**src/rtl/vram_oam_arbiter.sv**
```systemverilog
// Arbitrates the VRAM and OAM ports between the CPU, the PPU fetch engine and
// the built-in OAM DMA engine, and returns tagged read data one cycle later.
module vram_oam_arbiter #(
  parameter int unsigned DMA_LEN  = 160,
  parameter int unsigned OAM_SIZE = 160
) (
  input  logic        clk,
  input  logic        rst,
  input  logic        LCD_EN,
  input  logic [1:0]  PPU_MODE,
  input  logic [15:0] CPU_ADDR,
  input  logic        CPU_RD,
  input  logic        CPU_WR,
  input  logic [7:0]  CPU_WDATA,
  output logic [7:0]  CPU_RDATA,
  input  logic        PPU_RD,
  input  logic [15:0] PPU_ADDR,
  output logic [7:0]  PPU_RDATA,
  output logic [12:0] VRAM_ADDR,
  output logic        VRAM_RD,
  output logic        VRAM_WR,
  output logic [7:0]  VRAM_WDATA,
  input  logic [7:0]  VRAM_RDATA,
  output logic [7:0]  OAM_ADDR,
  output logic        OAM_RD,
  output logic        OAM_WR,
  output logic [7:0]  OAM_WDATA,
  input  logic [7:0]  OAM_RDATA,
  output logic [15:0] SYS_ADDR,
  output logic        SYS_RD,
  input  logic [7:0]  SYS_RDATA,
  output logic        DMA_ACTIVE
);

  typedef enum logic [1:0] {StIdle, StSetup, StRd, StWr} dma_state_e;
  typedef enum logic [1:0] {TagNone, TagVram, TagOam, TagBlocked} src_tag_e;

  localparam logic [7:0]  IdxLast = 8'(DMA_LEN - 1);
  localparam logic [16:0] OamBase = 17'h0FE00;
  localparam logic [16:0] OamEnd  = 17'(32'h0000FE00 + OAM_SIZE);
  localparam logic [15:0] DmaReg  = 16'hFF46;

  dma_state_e state_q, state_d;
  logic [7:0] idx_q, idx_d;
  logic [7:0] src_q, src_d;
  src_tag_e   cpu_tag_q, cpu_tag_d;
  src_tag_e   ppu_tag_q, ppu_tag_d;

  logic dma_active, dma_rd, dma_wr;

  // Region decode
  logic cpu_in_vram, cpu_in_oam, ppu_in_vram, ppu_in_oam;
  assign cpu_in_vram = (CPU_ADDR[15:13] == 3'b100);
  assign ppu_in_vram = (PPU_ADDR[15:13] == 3'b100);
  assign cpu_in_oam  = ({1'b0, CPU_ADDR} >= OamBase) && ({1'b0, CPU_ADDR} < OamEnd);
  assign ppu_in_oam  = ({1'b0, PPU_ADDR} >= OamBase) && ({1'b0, PPU_ADDR} < OamEnd);

  // Ownership follows the current mode and DMA state with no registering
  logic ppu_owns_vram, ppu_scan_draw, ppu_owns_oam, cpu_owns_oam;
  assign ppu_owns_vram = LCD_EN && (PPU_MODE == 2'd3);
  assign ppu_scan_draw = LCD_EN && PPU_MODE[1];
  assign ppu_owns_oam  = !dma_active && ppu_scan_draw;
  assign cpu_owns_oam  = !dma_active && !ppu_scan_draw;

  logic cpu_vram_rd_gnt, cpu_vram_wr_gnt, ppu_vram_rd_gnt;
  logic cpu_oam_rd_gnt, cpu_oam_wr_gnt, ppu_oam_rd_gnt;
  logic dma_reg_wr;

  assign cpu_vram_rd_gnt = CPU_RD && cpu_in_vram && !ppu_owns_vram;
  assign cpu_vram_wr_gnt = CPU_WR && cpu_in_vram && !ppu_owns_vram;
  assign ppu_vram_rd_gnt = PPU_RD && ppu_in_vram && ppu_owns_vram;
  assign cpu_oam_rd_gnt  = CPU_RD && cpu_in_oam && cpu_owns_oam;
  assign cpu_oam_wr_gnt  = CPU_WR && cpu_in_oam && cpu_owns_oam;
  assign ppu_oam_rd_gnt  = PPU_RD && ppu_in_oam && ppu_owns_oam;
  assign dma_reg_wr      = CPU_WR && (CPU_ADDR == DmaReg);

  // DMA state register
  always_ff @(posedge clk or negedge rst) begin
    if (!rst) begin
      state_q <= StIdle;
      idx_q   <= '0;
      src_q   <= '0;
    end else begin
      state_q <= state_d;
      idx_q   <= idx_d;
      src_q   <= src_d;
    end
  end

  // DMA next state; an FF46 write restarts from any state
  always_comb begin
    state_d = state_q;
    idx_d   = idx_q;
    src_d   = src_q;
    case (state_q)
      StIdle:  ;
      StSetup: state_d = StRd;
      StRd:    state_d = StWr;
      StWr: begin
        if (idx_q == IdxLast) begin
          state_d = StIdle;
          idx_d   = '0;
        end else begin
          state_d = StRd;
          idx_d   = idx_q + 8'd1;
        end
      end
      default: state_d = StIdle;
    endcase
    if (dma_reg_wr) begin
      state_d = StSetup;
      src_d   = CPU_WDATA;
      idx_d   = '0;
    end
  end

  // DMA outputs
  always_comb begin
    dma_active = 1'b0;
    dma_rd     = 1'b0;
    dma_wr     = 1'b0;
    case (state_q)
      StIdle:  ;
      StSetup: dma_active = 1'b1;
      StRd: begin
        dma_active = 1'b1;
        dma_rd     = 1'b1;
      end
      StWr: begin
        dma_active = 1'b1;
        dma_wr     = 1'b1;
      end
      default: ;
    endcase
  end

  assign DMA_ACTIVE = dma_active;
  assign SYS_RD     = dma_rd;
  assign SYS_ADDR   = {src_q, idx_q};

  // VRAM port
  always_comb begin
    VRAM_ADDR  = ppu_owns_vram ? PPU_ADDR[12:0] : CPU_ADDR[12:0];
    VRAM_RD    = cpu_vram_rd_gnt || ppu_vram_rd_gnt;
    VRAM_WR    = cpu_vram_wr_gnt;
    VRAM_WDATA = CPU_WDATA;
  end

  // OAM port
  always_comb begin
    OAM_ADDR  = CPU_ADDR[7:0];
    OAM_RD    = cpu_oam_rd_gnt;
    OAM_WR    = cpu_oam_wr_gnt;
    OAM_WDATA = CPU_WDATA;
    if (dma_active) begin
      OAM_ADDR  = idx_q;
      OAM_RD    = 1'b0;
      OAM_WR    = dma_wr;
      OAM_WDATA = SYS_RDATA;
    end else if (ppu_owns_oam) begin
      OAM_ADDR  = PPU_ADDR[7:0];
      OAM_RD    = ppu_oam_rd_gnt;
      OAM_WR    = 1'b0;
    end
  end

  // Read-return source tags
  always_comb begin
    cpu_tag_d = TagNone;
    if (CPU_RD) begin
      if (cpu_in_vram) begin
        cpu_tag_d = cpu_vram_rd_gnt ? TagVram : TagBlocked;
      end else if (cpu_in_oam) begin
        cpu_tag_d = cpu_oam_rd_gnt ? TagOam : TagBlocked;
      end
    end
  end

  always_comb begin
    ppu_tag_d = TagNone;
    if (PPU_RD) begin
      if (ppu_in_vram) begin
        ppu_tag_d = ppu_vram_rd_gnt ? TagVram : TagBlocked;
      end else if (ppu_in_oam) begin
        ppu_tag_d = ppu_oam_rd_gnt ? TagOam : TagBlocked;
      end
    end
  end

  always_ff @(posedge clk or negedge rst) begin
    if (!rst) begin
      cpu_tag_q <= TagNone;
      ppu_tag_q <= TagNone;
    end else begin
      cpu_tag_q <= cpu_tag_d;
      ppu_tag_q <= ppu_tag_d;
    end
  end

  always_comb begin
    case (cpu_tag_q)
      TagVram: CPU_RDATA = VRAM_RDATA;
      TagOam:  CPU_RDATA = OAM_RDATA;
      default: CPU_RDATA = 8'hFF;
    endcase
    case (ppu_tag_q)
      TagVram: PPU_RDATA = VRAM_RDATA;
      TagOam:  PPU_RDATA = OAM_RDATA;
      default: PPU_RDATA = 8'hFF;
    endcase
  end

endmodule

```
**config.mk**
```make
export PLATFORM = asap7
export DESIGN_NAME = vram_oam_arbiter
export DESIGN_NICKNAME = d
export VERILOG_FILES = /design/src/rtl/vram_oam_arbiter.sv
export SDC_FILE = /design/constraint.sdc
export NUM_CORES = 1
export LEC_CHECK = 0
export ABC_AREA = 1
export BUFFER_PORTS_ARGS = -buffer_cell BUFx4_ASAP7_75t_R
export CORE_AREA = 3 3 14.5 10.2
export CORNER = TC
export CTS_CLUSTER_DIAMETER = 8
export DETAILED_ROUTE_END_ITERATION = 8
export DIE_AREA = 0 0 17.5 13.2
export GPL_TIMING_DRIVEN = 0
export PLACE_DENSITY_LB_ADDON = 0.1
export SKIP_LAST_GASP = 1
export SLEW_MARGIN = 15
export SYNTH_ARGS = -nofsm -noshare
export SYNTH_HDL_FRONTEND = slang
export SYNTH_SLANG_ARGS = --single-unit
```
**constraint.sdc**
```tcl
# times in ps, capacitances in fF
create_clock -name clk -period 220 [get_ports clk]
set_input_delay 11 -clock clk [delete_from_list [all_inputs] [get_ports clk]]
set_output_delay 11 -clock clk [all_outputs]
set_load 3 [all_outputs]
```
* Word level (Yosys, flattened, before mapping)
Cells that the tools add are included.
** Word-level totals
- Output and inout port bits :: 75
- Register bits :: 22
- Logic and storage cells :: 77
** Cells by class
- $add $sub $neg :: 1
- Mux-type cells :: 29
- Magnitude comparators :: 4
- Reductions and logical operators :: 26
- Equal/unequal tests :: 12
** Operators with widths (number)
- $mux W8 :: 6
- $ge A16 B16 Y1 const B :: 2
- $lt A16 B16 Y1 const B :: 2
- $pmux W8 S2 :: 2
- $mux W2 :: 10
- $logic_and A1 B1 Y1 :: 19
- $eq A16 B16 Y1 const B :: 1
- $mux W13 :: 1
- $eq A2 B2 Y1 const B :: 5
- $mux W1 :: 9
- $add A8 B1 Y8 const B :: 1
- $eq A8 B8 Y1 const B :: 1
- $eq A2 B1 Y1 const B :: 3
- $eq A3 B3 Y1 const B :: 2
- $pmux W2 S3 :: 1
- $reduce_bool A4 Y1 :: 1
- $logic_not A1 Y1 :: 3
- $reduce_or A3 Y1 :: 1
- $reduce_bool A2 Y1 :: 1
- $logic_or A1 B1 Y1 :: 1

* Depth between registers and ports, before layout
Gate-level depths: netlist of the first run.
- Depth in word-level cells :: 10
- Gate-level depth with buffers :: 7
- Gate-level depth less buffers :: 7

* Least setup slack after synthesis of the first run
Ideal clock, no wire load.
- Kind :: register to output
- From :: reg state_q[1]
- To :: out OAM_ADDR[0]
- Arrival :: 208.4 ps
- Path buffers :: 1
- Slack :: 0.6 ps
- Cell stages (with the launch flop) :: 6
- Path through :: DFFASRHQNx1 > BUFx4f > AND2x4 > INVx1 > NOR2x2 > AO221x1
** Between the ends
- Word-level cells in the longest chain between the ends :: 7
** RTL lines
- start: declaration :: RTL line 43 : dma_state_e state_q, state_d;
- start signal: assignment :: RTL line 80 : state_q <= StIdle;
- start signal: assignment :: RTL line 84 : state_q <= state_d;
- $eq A2 B2 Y1 / $eq A2 B1 Y1 (equally long branches) :: RTL line 122 : case (state_q)
- $reduce_or A3 Y1 (no line) (*)
- $mux W1 (*) :: RTL line 122
- $logic_not A1 Y1 :: RTL line 62 : assign ppu_owns_oam = !dma_active && ppu_scan_draw;
- $logic_and A1 B1 Y1 :: RTL line 62
- $mux W8 :: RTL line 160 : end else if (ppu_owns_oam) begin
- $mux W8 (*) :: RTL line 155 : if (dma_active) begin
- end: declaration :: RTL line 24 : output logic [7:0] OAM_ADDR,
Mark *: on every way between the ends. The rest lies on a longest branch, timed or not.

* Worst setup path after layout of the first run
- From :: reg state_q[1]
- To :: out OAM_ADDR[5]
Same word-level chain as after synthesis.

==> results.toml, run 1 <==
[outcome]
status = "complete, but fails checks"
violations = "setup timing"

[power_and_ir_drop]
power.internal_w = 0.000408
leakagePower_nw = 56.5
p_clk_share_pct = 9.5
p_comb_share_pct = 70.6
p_seq_share_pct = 19.8
p_sw_w = 0.000289
swShare_pct = 41.4
powerDensity_nw_per_um2 = 12700
fin_total_pwr_w = 0.000698
vdd_ir_drop_max_v = 0.00463

[critical_path]
cp-end-kind = "output pin"
cp_top_family = "flip-flops"
path_max_fanout = 6
critPathArrivalTime_ps = 268
cp_slowest_stage_delay_ps = 68
path_class = "reg2out"
critPathLaunchType = "register"
path_cells = "BUFx6f > AND2x4 > BUFx12f > AND2x4 > AO221x1 > BUFx6f"
slowest_stage = "DFFASRHQNx1"
crit_buf_inv = 3
crit_required_ps = 209

[floorplanning]
row_count = 25
dieHeight_um = 13.2
die_w_um = 17.5
dieArea_sq_um = 231
pin_count = 147
initial_core_util_pct = 42.1
core-area_sq_um = 77.3

[synthesis]
netlist_area_sq_um = 32.5
synth_cells = 282
yosysUniqueCellTypes = 30
synth.avg_cell_area_sq_um = 0.115
ys_warn_count = 1
synth_seq_cells = 22
yosysSeqAreaShare_pct = 25.7

[sta]
tightestPinTransition_ps = 109
fin_hold_ws_ps = 1.40
fmax_mhz = 3580
min_period_ps = 279
maxSlewHeadroom_pct = 66.0
rsz0062_at_grt = "true"
fin_crit_sh_pct = 127
fin_ws_ps = -59.2
setup_viol = 34
drv_slew = 0
hold_viol = 0
fin_skew_ps = 3.03

[clock_network]
clk_latency_ps = 54
cts_made_buffers = 3
cts_sinks = 22
ctsLongestPathBuffers = 2
root_buffer = "BUFx4"
cts_tree = "done"
clk_pin_slew_worst_paths_ps = 27
cts_max_level = 1

[placed_design]
hpwl_mm = 1.10
gp_congestion = 0.545
dp.cells = 499
place_area_sq_um = 49.8
portBuffers = 146

[layout]
areaGrowthSynthToFinish_pct = 69.0
n_fill_cell = 445
antenna_cells = 0
layout.cells.non_filler = 539
drive_above_1_share_pct = 52.1
nNetsFinal = 562
fin_area_sq_um = 54.9

[grt]
grt_pass1_wl_mm = 1.89
grt-ovfl-total = 0
grt_max_degree = 23
gr-usage-all-layers_pct = 6.57
grt_pass1_vias = 3210

[detailed_routing]
drc = 0
vias_per_cell = 5.99
ant_nets = 0
wl_m4_um = 200
wl_per_cell_um = 2.38
wirelength_mm = 1.28
dr_wl_m3_um = 512
drt_iter0_drc = 95
drt-m2-wl_um = 411
first_pass_iters = 4
dr_total_vias = 3227

[worst_hold_path]
hp-class = "in2async"

[run]
cap_violations = 0
-- layout make-up --
cell class	instances	area (sq um)	share of cell area, %
Buffer	18	1.95	3.56
Tap cell	50	1.46	2.65
Multi-Input combinational cell	183	20.4	37.1
Sequential cell	22	8.34	15.2
Clock inverter	1	0.0729	0.133
Clock buffer	3	0.306	0.557
Inverter	59	2.73	4.96
Timing Repair Buffer	181	18.7	34.1
Tie cell	22	0.962	1.75
-- per-stage QoR --
| step | utilization (%) | setup WS [ps] | TNS, ps |
|---|---|---|---|
| 3_3_place_gp | 64.4 | -33.8 | -393 |
| 2_1_floorplan | - | 0.607 | 0 |
| 5_1_grt | 71.1 | -65.7 | -1212 |
| 4_1_cts | 70.4 | -58.2 | -934 |
| 3_5_place_dp | 64.4 | -34.7 | -432 |
| 6_report | 71.1 | -59.2 | -954 |
-- layout by cell type, fill, tap and decap left out, drive strengths merged --
cell type / count
BUF: 202
INV: 60
NOR2: 28
AO21: 27
NAND2: 26
AND2: 25
DFFASRHQN: 22
TIEHI: 22
AOI22: 16
AND3: 16
OAI21: 13
AO221: 8
NAND3: 8
XOR2: 4
AOI21: 3
AND4: 3
OR3: 2
NOR3: 2
OA21: 1
OR2: 1
-- worst reg2reg max path, stage delays in order, from the launching register on --
cell         delay, ps
DFFASRHQNx1         76
NOR2x1              31
NAND3x1             26
INVx1               22
NAND2x1             12
OAI21x1             14
NAND2x1             11
NOR2x1              11
-- Yosys cell counts (all sizes together) --
master | number | area share, %
NOR2 | 27 | 7.6
AOI21 | 3 | 1.1
NAND3 | 8 | 3.9
AOI22 | 16 | 7.2
DFFASRHQN | 22 | 26
NOR3 | 2 | 1.4
TIEHI | 1 | 0.13
AO21 | 27 | 7.3
OA21 | 1 | 0.31
OR2 | 1 | 0.27
AND4 | 3 | 0.99
AND2 | 24 | 7.0
INV | 59 | 8.0
AO221 | 8 | 3.6
XOR2 | 4 | 2.0
BUF | 19 | 5.9
OR3 | 2 | 0.54
OAI21 | 13 | 4.7
NAND2 | 26 | 7.5
AND3 | 16 | 5.0
-- path summary, 6_finish.rpt --
path,startpoint,end,slack (ps),cells past startpoint
worst min register to register,src_q[5],src_q[5],70,3
worst min-delay path,rst,src_q[0],1,3
min in group clk,PPU_ADDR[14],ppu_tag_q[0],6,5
worst max-delay path,state_q[1],OAM_ADDR[5],-59,6
worst max register to register,idx_q[0],idx_q[6],1,7
max in group asynchronous,rst,idx_q[1],187,3
-- power by group through the flow --
stage / clock (W) / combinational, W / sequential, W
after global routing: 0.0000700 / 0.000516 / 0.000140
after global placement: 0 / 0.000408 / 0.000142
final: 0.0000666 / 0.000493 / 0.000138
after floorplan: 0 / 0.000254 / 0.000138
after detailed placement: 0 / 0.000412 / 0.000142
after CTS: 0.0000667 / 0.000474 / 0.000138
-- layer usage --
metal / up-vias / part of all wire (%) / global-route usage (%)
M3: 222 / 40 / 11.3
M1: 1292 / - / -
M5: 0 / 12 / 4.26
M7: - / 0 / 0
M6: 0 / 0 / 0
M2: 1619 / 32 / 12.3
M4: 94 / 16 / 4.78
-- sequential cells by signal, indices dropped and copies added, names as in the netlist --
| name | count |
|---|---|
| ppu_tag_q | 2 |
| src_q | 8 |
| state_q | 2 |
| idx_q | 8 |
| cpu_tag_q | 2 |
-- what timing repair did --
item,in CTS,in global routing
hold endpoints to repair,32,0
hold buffers,19,0
setup buffers,12,4
pin swaps,18,7
resized for setup,61,9
endpoints found under the setup margin,39,47
cloned,3,0
-- cells by family after synthesis --
| family | share of synthesized area [%] |
|---|---|
| other cells | 0.135 |
| xor+xnor | 1.97 |
| buf+inv | 13.9 |
| simple gates | 34.3 |
| compound gates | 24.1 |
| flops | 25.7 |
Note: power is estimated with default switching activity, not from simulation.
==> inputs of run 2 (changes only) <==
--- a/config.mk
+++ b/config.mk
@@ -13,7 +13,7 @@
 export DETAILED_ROUTE_END_ITERATION = 8
 export DIE_AREA = 0 0 17.5 13.2
 export GPL_TIMING_DRIVEN = 0
-export PLACE_DENSITY_LB_ADDON = 0.1
+export PLACE_DENSITY = 0.77
 export SKIP_LAST_GASP = 1
 export SLEW_MARGIN = 15
 export SYNTH_ARGS = -nofsm -noshare
==> run 2 against run 1 <==
Against the previous run:
- the flow still finishes with violations (setup timing)
- final cell count decreased by 0.93%
- total power decreased by 1.8%
- critical path depth unchanged
- maximum frequency decreased by 0.58%
- global-route usage increased by 0.085 points
- sequential share of layout area increased by 0.085 points
- critical path type unchanged
- largest cell class unchanged
==> results.toml, run 2 (synthesized netlist as in run 1, its figures left out) <==
[critical_path]
slowest_stage = "DFFASRHQNx1"
crit_buf_inv = 3
path_max_fanout = 6
cp_top_family = "flip-flops"
critPathLaunchType = "register"
path_cells = "BUFx6f > AND2x4 > BUFx12f > AND2x4 > AO221x1 > BUFx6f"
path_class = "reg2out"
critPathArrivalTime_ps = 270
r2r-start = "idx_q[2]"
regToRegEndpoint = "idx_q[6]"
path_depth = 6
crit_path_start = "state_q[0]"
cp_slowest_stage_delay_ps = 68
r2r_setup_slack_ps = -3
crit_required_ps = 209
rr_worst_depth = 7
cp-end-kind = "output pin"
crit_end = "OAM_ADDR[3]"

[outcome]
violations = "setup timing"
status = "complete, but fails checks"

[sta]
fin_ws_ps = -60.9
setup_viol = 34
hold_viol = 0
fin_crit_sh_pct = 128
fin_setup_tns_ps = -998
rsz0062_at_grt = "true"
drv_slew = 0
min_period_ps = 281
maxSlewHeadroom_pct = 68.1
fmax_mhz = 3560
fin_skew_ps = 4.05
tightestPinTransition_ps = 102

[layout]
layout.cells.non_filler = 534
nNetsFinal = 557
drive_above_1_share_pct = 51.4
layout_common_cells = "BUFx4, INVx1, BUFx2"
top_regs = "idx_q (8), src_q (8)"
areaGrowthSynthToFinish_pct = 68.0
fin_area_sq_um = 54.6
layout_commonest_cell = "BUFx4"
final_core_util_pct = 70.7
antenna_cells = 0

[worst_hold_path]
hold_depth = 4
hp-class = "in2reg"

[placed_design]
gp_congestion = 0.545
portBuffers = 146
hpwl_mm = 1.11
place_area_sq_um = 49.8
dp.cells = 499

[detailed_routing]
routed.top_layer = "M5"
wl_m4_um = 222
ant_nets = 0
dr_wl_m3_um = 525
dr_total_vias = 3348
drt_iter0_drc = 110
wirelength_mm = 1.31
first_pass_iters = 4
wl_per_cell_um = 2.46
drc = 0
vias_per_cell = 6.27
drt-m2-wl_um = 406

[grt]
grt_pass1_vias = 3152
grt_pass1_wl_mm = 1.90
grt-ovfl-total = 0
grt_max_degree = 23
gr-usage-all-layers_pct = 6.66

[clock_network]
cts_tree = "done"
ctsLongestPathBuffers = 2
cts_made_buffers = 3
clk_pin_slew_worst_paths_ps = 24
cts_sinks = 22
clk_latency_ps = 55
root_buffer = "BUFx4"
cts_max_level = 1

[power_and_ir_drop]
vdd_ir_drop_max_v = 0.00518
p_clk_share_pct = 9.5
swShare_pct = 41.5
leakagePower_nw = 56.4
p_comb_share_pct = 70.2
p_seq_share_pct = 20.3
power.internal_w = 0.000401
powerDensity_nw_per_um2 = 12500
p_sw_w = 0.000284

[floorplanning]
die_w_um = 17.5
dieHeight_um = 13.2
row_count = 25
core-area_sq_um = 77.3
pin_count = 147
dieArea_sq_um = 231
initial_core_util_pct = 42.1

[run]
cap_violations = 0
==> run 2: changes by cell type in the layout (fill, tap and decap cells not counted), sizes merged <==
cell,delta
BUF,-5
==> run 2: worst min-delay path by stage <==
stage | from | endpoint | slack (ps)
floorplan | rst | cpu_tag_q[0] | -10
global placement | rst | src_q[6] | 22
detailed placement | rst | src_q[6] | 22
CTS | CPU_WDATA[2] | src_q[2] | 0.2
global route | CPU_WDATA[2] | src_q[2] | 0.4
finish | CPU_WDATA[2] | src_q[2] | 0.6
==> run 2: cell type report <==
| cell class | instances | area (sq um) |
|---|---|---|
| Clock buffer | 3 | 0.306 |
| Tie cell | 22 | 0.962 |
| Inverter | 59 | 2.71 |
| Tap cell | 50 | 1.46 |
| Buffer | 19 | 2.03 |
| Clock inverter | 1 | 0.0729 |
| Fill cell | 420 | 22.6 |
| Timing Repair Buffer | 175 | 18.4 |
| Multi-Input combinational cell | 183 | 20.3 |
| Sequential cell | 22 | 8.34 |
==> run 2: through the flow <==
stage,hold slack [ps],setup slack [ps],total power [W]
6_report,0.616,-60.9,0.000685
5_1_grt,0.432,-66.7,0.000711
4_1_cts,0.225,-58.7,0.000678
3_5_place_dp,22.4,-37.7,0.000553
3_3_place_gp,22.4,-36.0,0.000550
2_1_floorplan,-10.2,0.607,0.000392
==> run 2: what timing repair did <==
action | 4_1_cts | 5_1_grt
setup endpoints to repair | 38 | 42
hold buffers | 17 | 0
cloned | 3 | 1
gates resized for setup | 66 | 13
endpoints found under the hold margin | 32 | 0
pin swaps | 27 | 12
setup buffers | 8 | 3
==> run 2: power by group through the flow <==
| stage | logic (W) | clock network [W] | registers, W |
|---|---|---|---|
| 4_1_cts | 0.000475 | 0.0000655 | 0.000138 |
| 3_3_place_gp | 0.000408 | 0 | 0.000142 |
| 2_1_floorplan | 0.000254 | 0 | 0.000138 |
| 6_report | 0.000481 | 0.0000648 | 0.000139 |
| 5_1_grt | 0.000500 | 0.0000697 | 0.000140 |
| 3_5_place_dp | 0.000411 | 0 | 0.000142 |
==> run 2: worst min-delay path, delay by kind of cell <==
| kind | cells | cell delay [ps] |
|---|---|---|
| AOI/OAI and AO/OA | 1 | 9 |
| buffers and inverters | 3 | 50 |
==> run 2: metal layers <==
layer  GRT usage, %  vias to the layer above
M2             13.1                     1670
M1                -                     1282
M4             4.32                       99
M5             4.38                        0
M6                0                        0
M7                0                        -
M3             11.2                      297
==> inputs of run 3 (changes only) <==
--- a/config.mk
+++ b/config.mk
@@ -7,11 +7,11 @@
 export LEC_CHECK = 0
 export ABC_AREA = 1
 export BUFFER_PORTS_ARGS = -buffer_cell BUFx4_ASAP7_75t_R
-export CORE_AREA = 3 3 14.5 10.2
+export CORE_AREA = 3 3 15.6 9.6
 export CORNER = TC
 export CTS_CLUSTER_DIAMETER = 8
 export DETAILED_ROUTE_END_ITERATION = 8
-export DIE_AREA = 0 0 17.5 13.2
+export DIE_AREA = 0 0 18.6 12.6
 export GPL_TIMING_DRIVEN = 0
 export PLACE_DENSITY = 0.77
 export SKIP_LAST_GASP = 1
==> run 3 against run 2 <==
Against the previous run:
- the flow still finishes with violations (setup timing)
- total power increased by 3.5%
- critical path depth unchanged
- sequential share of layout area fell by 0.33 points
- combinational power rose by 4.4%
- first-iteration DRC count shrank 47%
- wire length is 3.0% higher
- maximum frequency is 1.5% lower
- non-clock buffer count rose by 6
- die area increased by 1.5%
- clock skew up 0.38 ps
- count of clock-buffer cells in the layout unchanged
- worst hold slack better by 3.2 ps
- critical endpoint is now OAM_ADDR[5]
==> results.toml, run 3 (synthesized netlist as in run 1, its figures left out) <==
[layout]
areaGrowthSynthToFinish_pct = 71.8
final_core_util_pct = 71.8
layout_common_cells = "BUFx4, INVx1, BUFx6f"
layout_commonest_cell = "BUFx4"
nNetsFinal = 563
drive_above_1_share_pct = 52.4
top_regs = "idx_q (8), src_q (8)"
antenna_cells = 0

[detailed_routing]
ant_nets = 0
drt_iter0_drc = 58
wl_per_cell_um = 2.52
wirelength_mm = 1.35
drc = 0
vias_per_cell = 6.28
dr_total_vias = 3365
first_pass_iters = 4

[power_and_ir_drop]
leakagePower_nw = 59.2
vdd_ir_drop_max_v = 0.00799
powerDensity_nw_per_um2 = 12700
fin_total_pwr_w = 0.000709

[critical_path]
regToRegEndpoint = "idx_q[4]"
r2r_setup_slack_ps = 4
crit_required_ps = 209
critPathLaunchType = "register"
rr_worst_depth = 6
path_class = "reg2out"
path_max_fanout = 6
r2r-start = "state_q[1]"
critPathArrivalTime_ps = 274
cp-end-kind = "output pin"

[sta]
hold_viol = 0
rsz0062_at_grt = "true"
drv_slew = 0
fin_hold_ws_ps = 3.82
min_period_ps = 285
maxSlewHeadroom_pct = 65.2
tightestPinTransition_ps = 111
fmax_mhz = 3510
fin_crit_sh_pct = 130
fin_skew_ps = 4.43
fin_ws_ps = -65.1
setup_viol = 32

[clock_network]
cts_sinks = 22
cts_tree = "done"
root_buffer = "BUFx4"
cts_max_level = 1
clk_latency_ps = 56
clk_pin_slew_worst_paths_ps = 29
ctsLongestPathBuffers = 2
cts_made_buffers = 3

[floorplanning]
die_w_um = 18.6
row_count = 23
core-area_sq_um = 77.8
dieHeight_um = 12.6
initial_core_util_pct = 41.8
dieArea_sq_um = 234
pin_count = 147

[run]
cap_violations = 0

[worst_hold_path]
hp-class = "in2async"

[outcome]
status = "complete, but fails checks"
violations = "setup timing"

[placed_design]
portBuffers = 146
detailedPlace.worstSlack_ps = -42.7
hpwl_mm = 1.13
gp_congestion = 0.535

[grt]
grt_pass1_vias = 3411
grt_max_degree = 23
grt_pass1_wl_mm = 1.97
grt-ovfl-total = 0
gr-usage-all-layers_pct = 6.67
## run 3: where the power goes
group	switching (W)	internal (W)	total, W
combinational	0.000228	0.000274	0.000502
sequential	0.0000272	0.000112	0.000139
clock	0.0000406	0.0000268	0.0000674
## run 3: stage by stage
| step | instances | instance area, sq um | setup TNS [ps] |
|---|---|---|---|
| floorplan | 303 | 33.4 | 0 |
| global placement | 495 | 49.7 | -443 |
| detailed placement | 495 | 49.7 | -500 |
| CTS | 531 | 54.3 | -1101 |
| global route | 536 | 55.9 | -1349 |
| finish | 536 | 55.9 | -1152 |
## run 3: timing repair
action / in CTS / in global routing
gates resized for setup: 60 / 38
cloned: 4 / 1
hold buffers: 18 / 1
endpoints found under the hold margin: 32 / 1
setup buffers: 10 / 5
pin swaps: 14 / 16
endpoints found under the setup margin: 39 / 44
## run 3: layout make-up
cell class | instances | area (sq um)
Clock inverter | 1 | 0.0729
Tie cell | 22 | 0.962
Inverter | 59 | 2.73
Timing Repair Buffer | 182 | 19.5
Multi-Input combinational cell | 183 | 20.5
Clock buffer | 3 | 0.306
Fill cell | 426 | 21.9
Tap cell | 46 | 1.34
Buffer | 18 | 2.07
Sequential cell | 22 | 8.34
## run 3: worst max path at each step
stage / from / end
detailed placement: state_q[1] / OAM_RD
global placement: state_q[1] / OAM_RD
floorplan: state_q[1] / OAM_ADDR[0]
global route: state_q[0] / OAM_ADDR[5]
finish: state_q[1] / OAM_ADDR[5]
CTS: state_q[1] / OAM_ADDR[2]
## run 3: per-layer routing
layer	GRT usage (%)	routed length (um)
M7	0	0
M6	0	0
M5	4.48	149
M4	4.72	220
M3	12.3	575
M2	11.6	406
## run 3: worst max-delay path, stage by stage (launching register included)
cell and delay, ps:
DFFASRHQNx1 70, BUFx6f 25, AND2x4 24, BUFx12f 20, AND2x4 21, AO221x1 35
BUFx6f 21
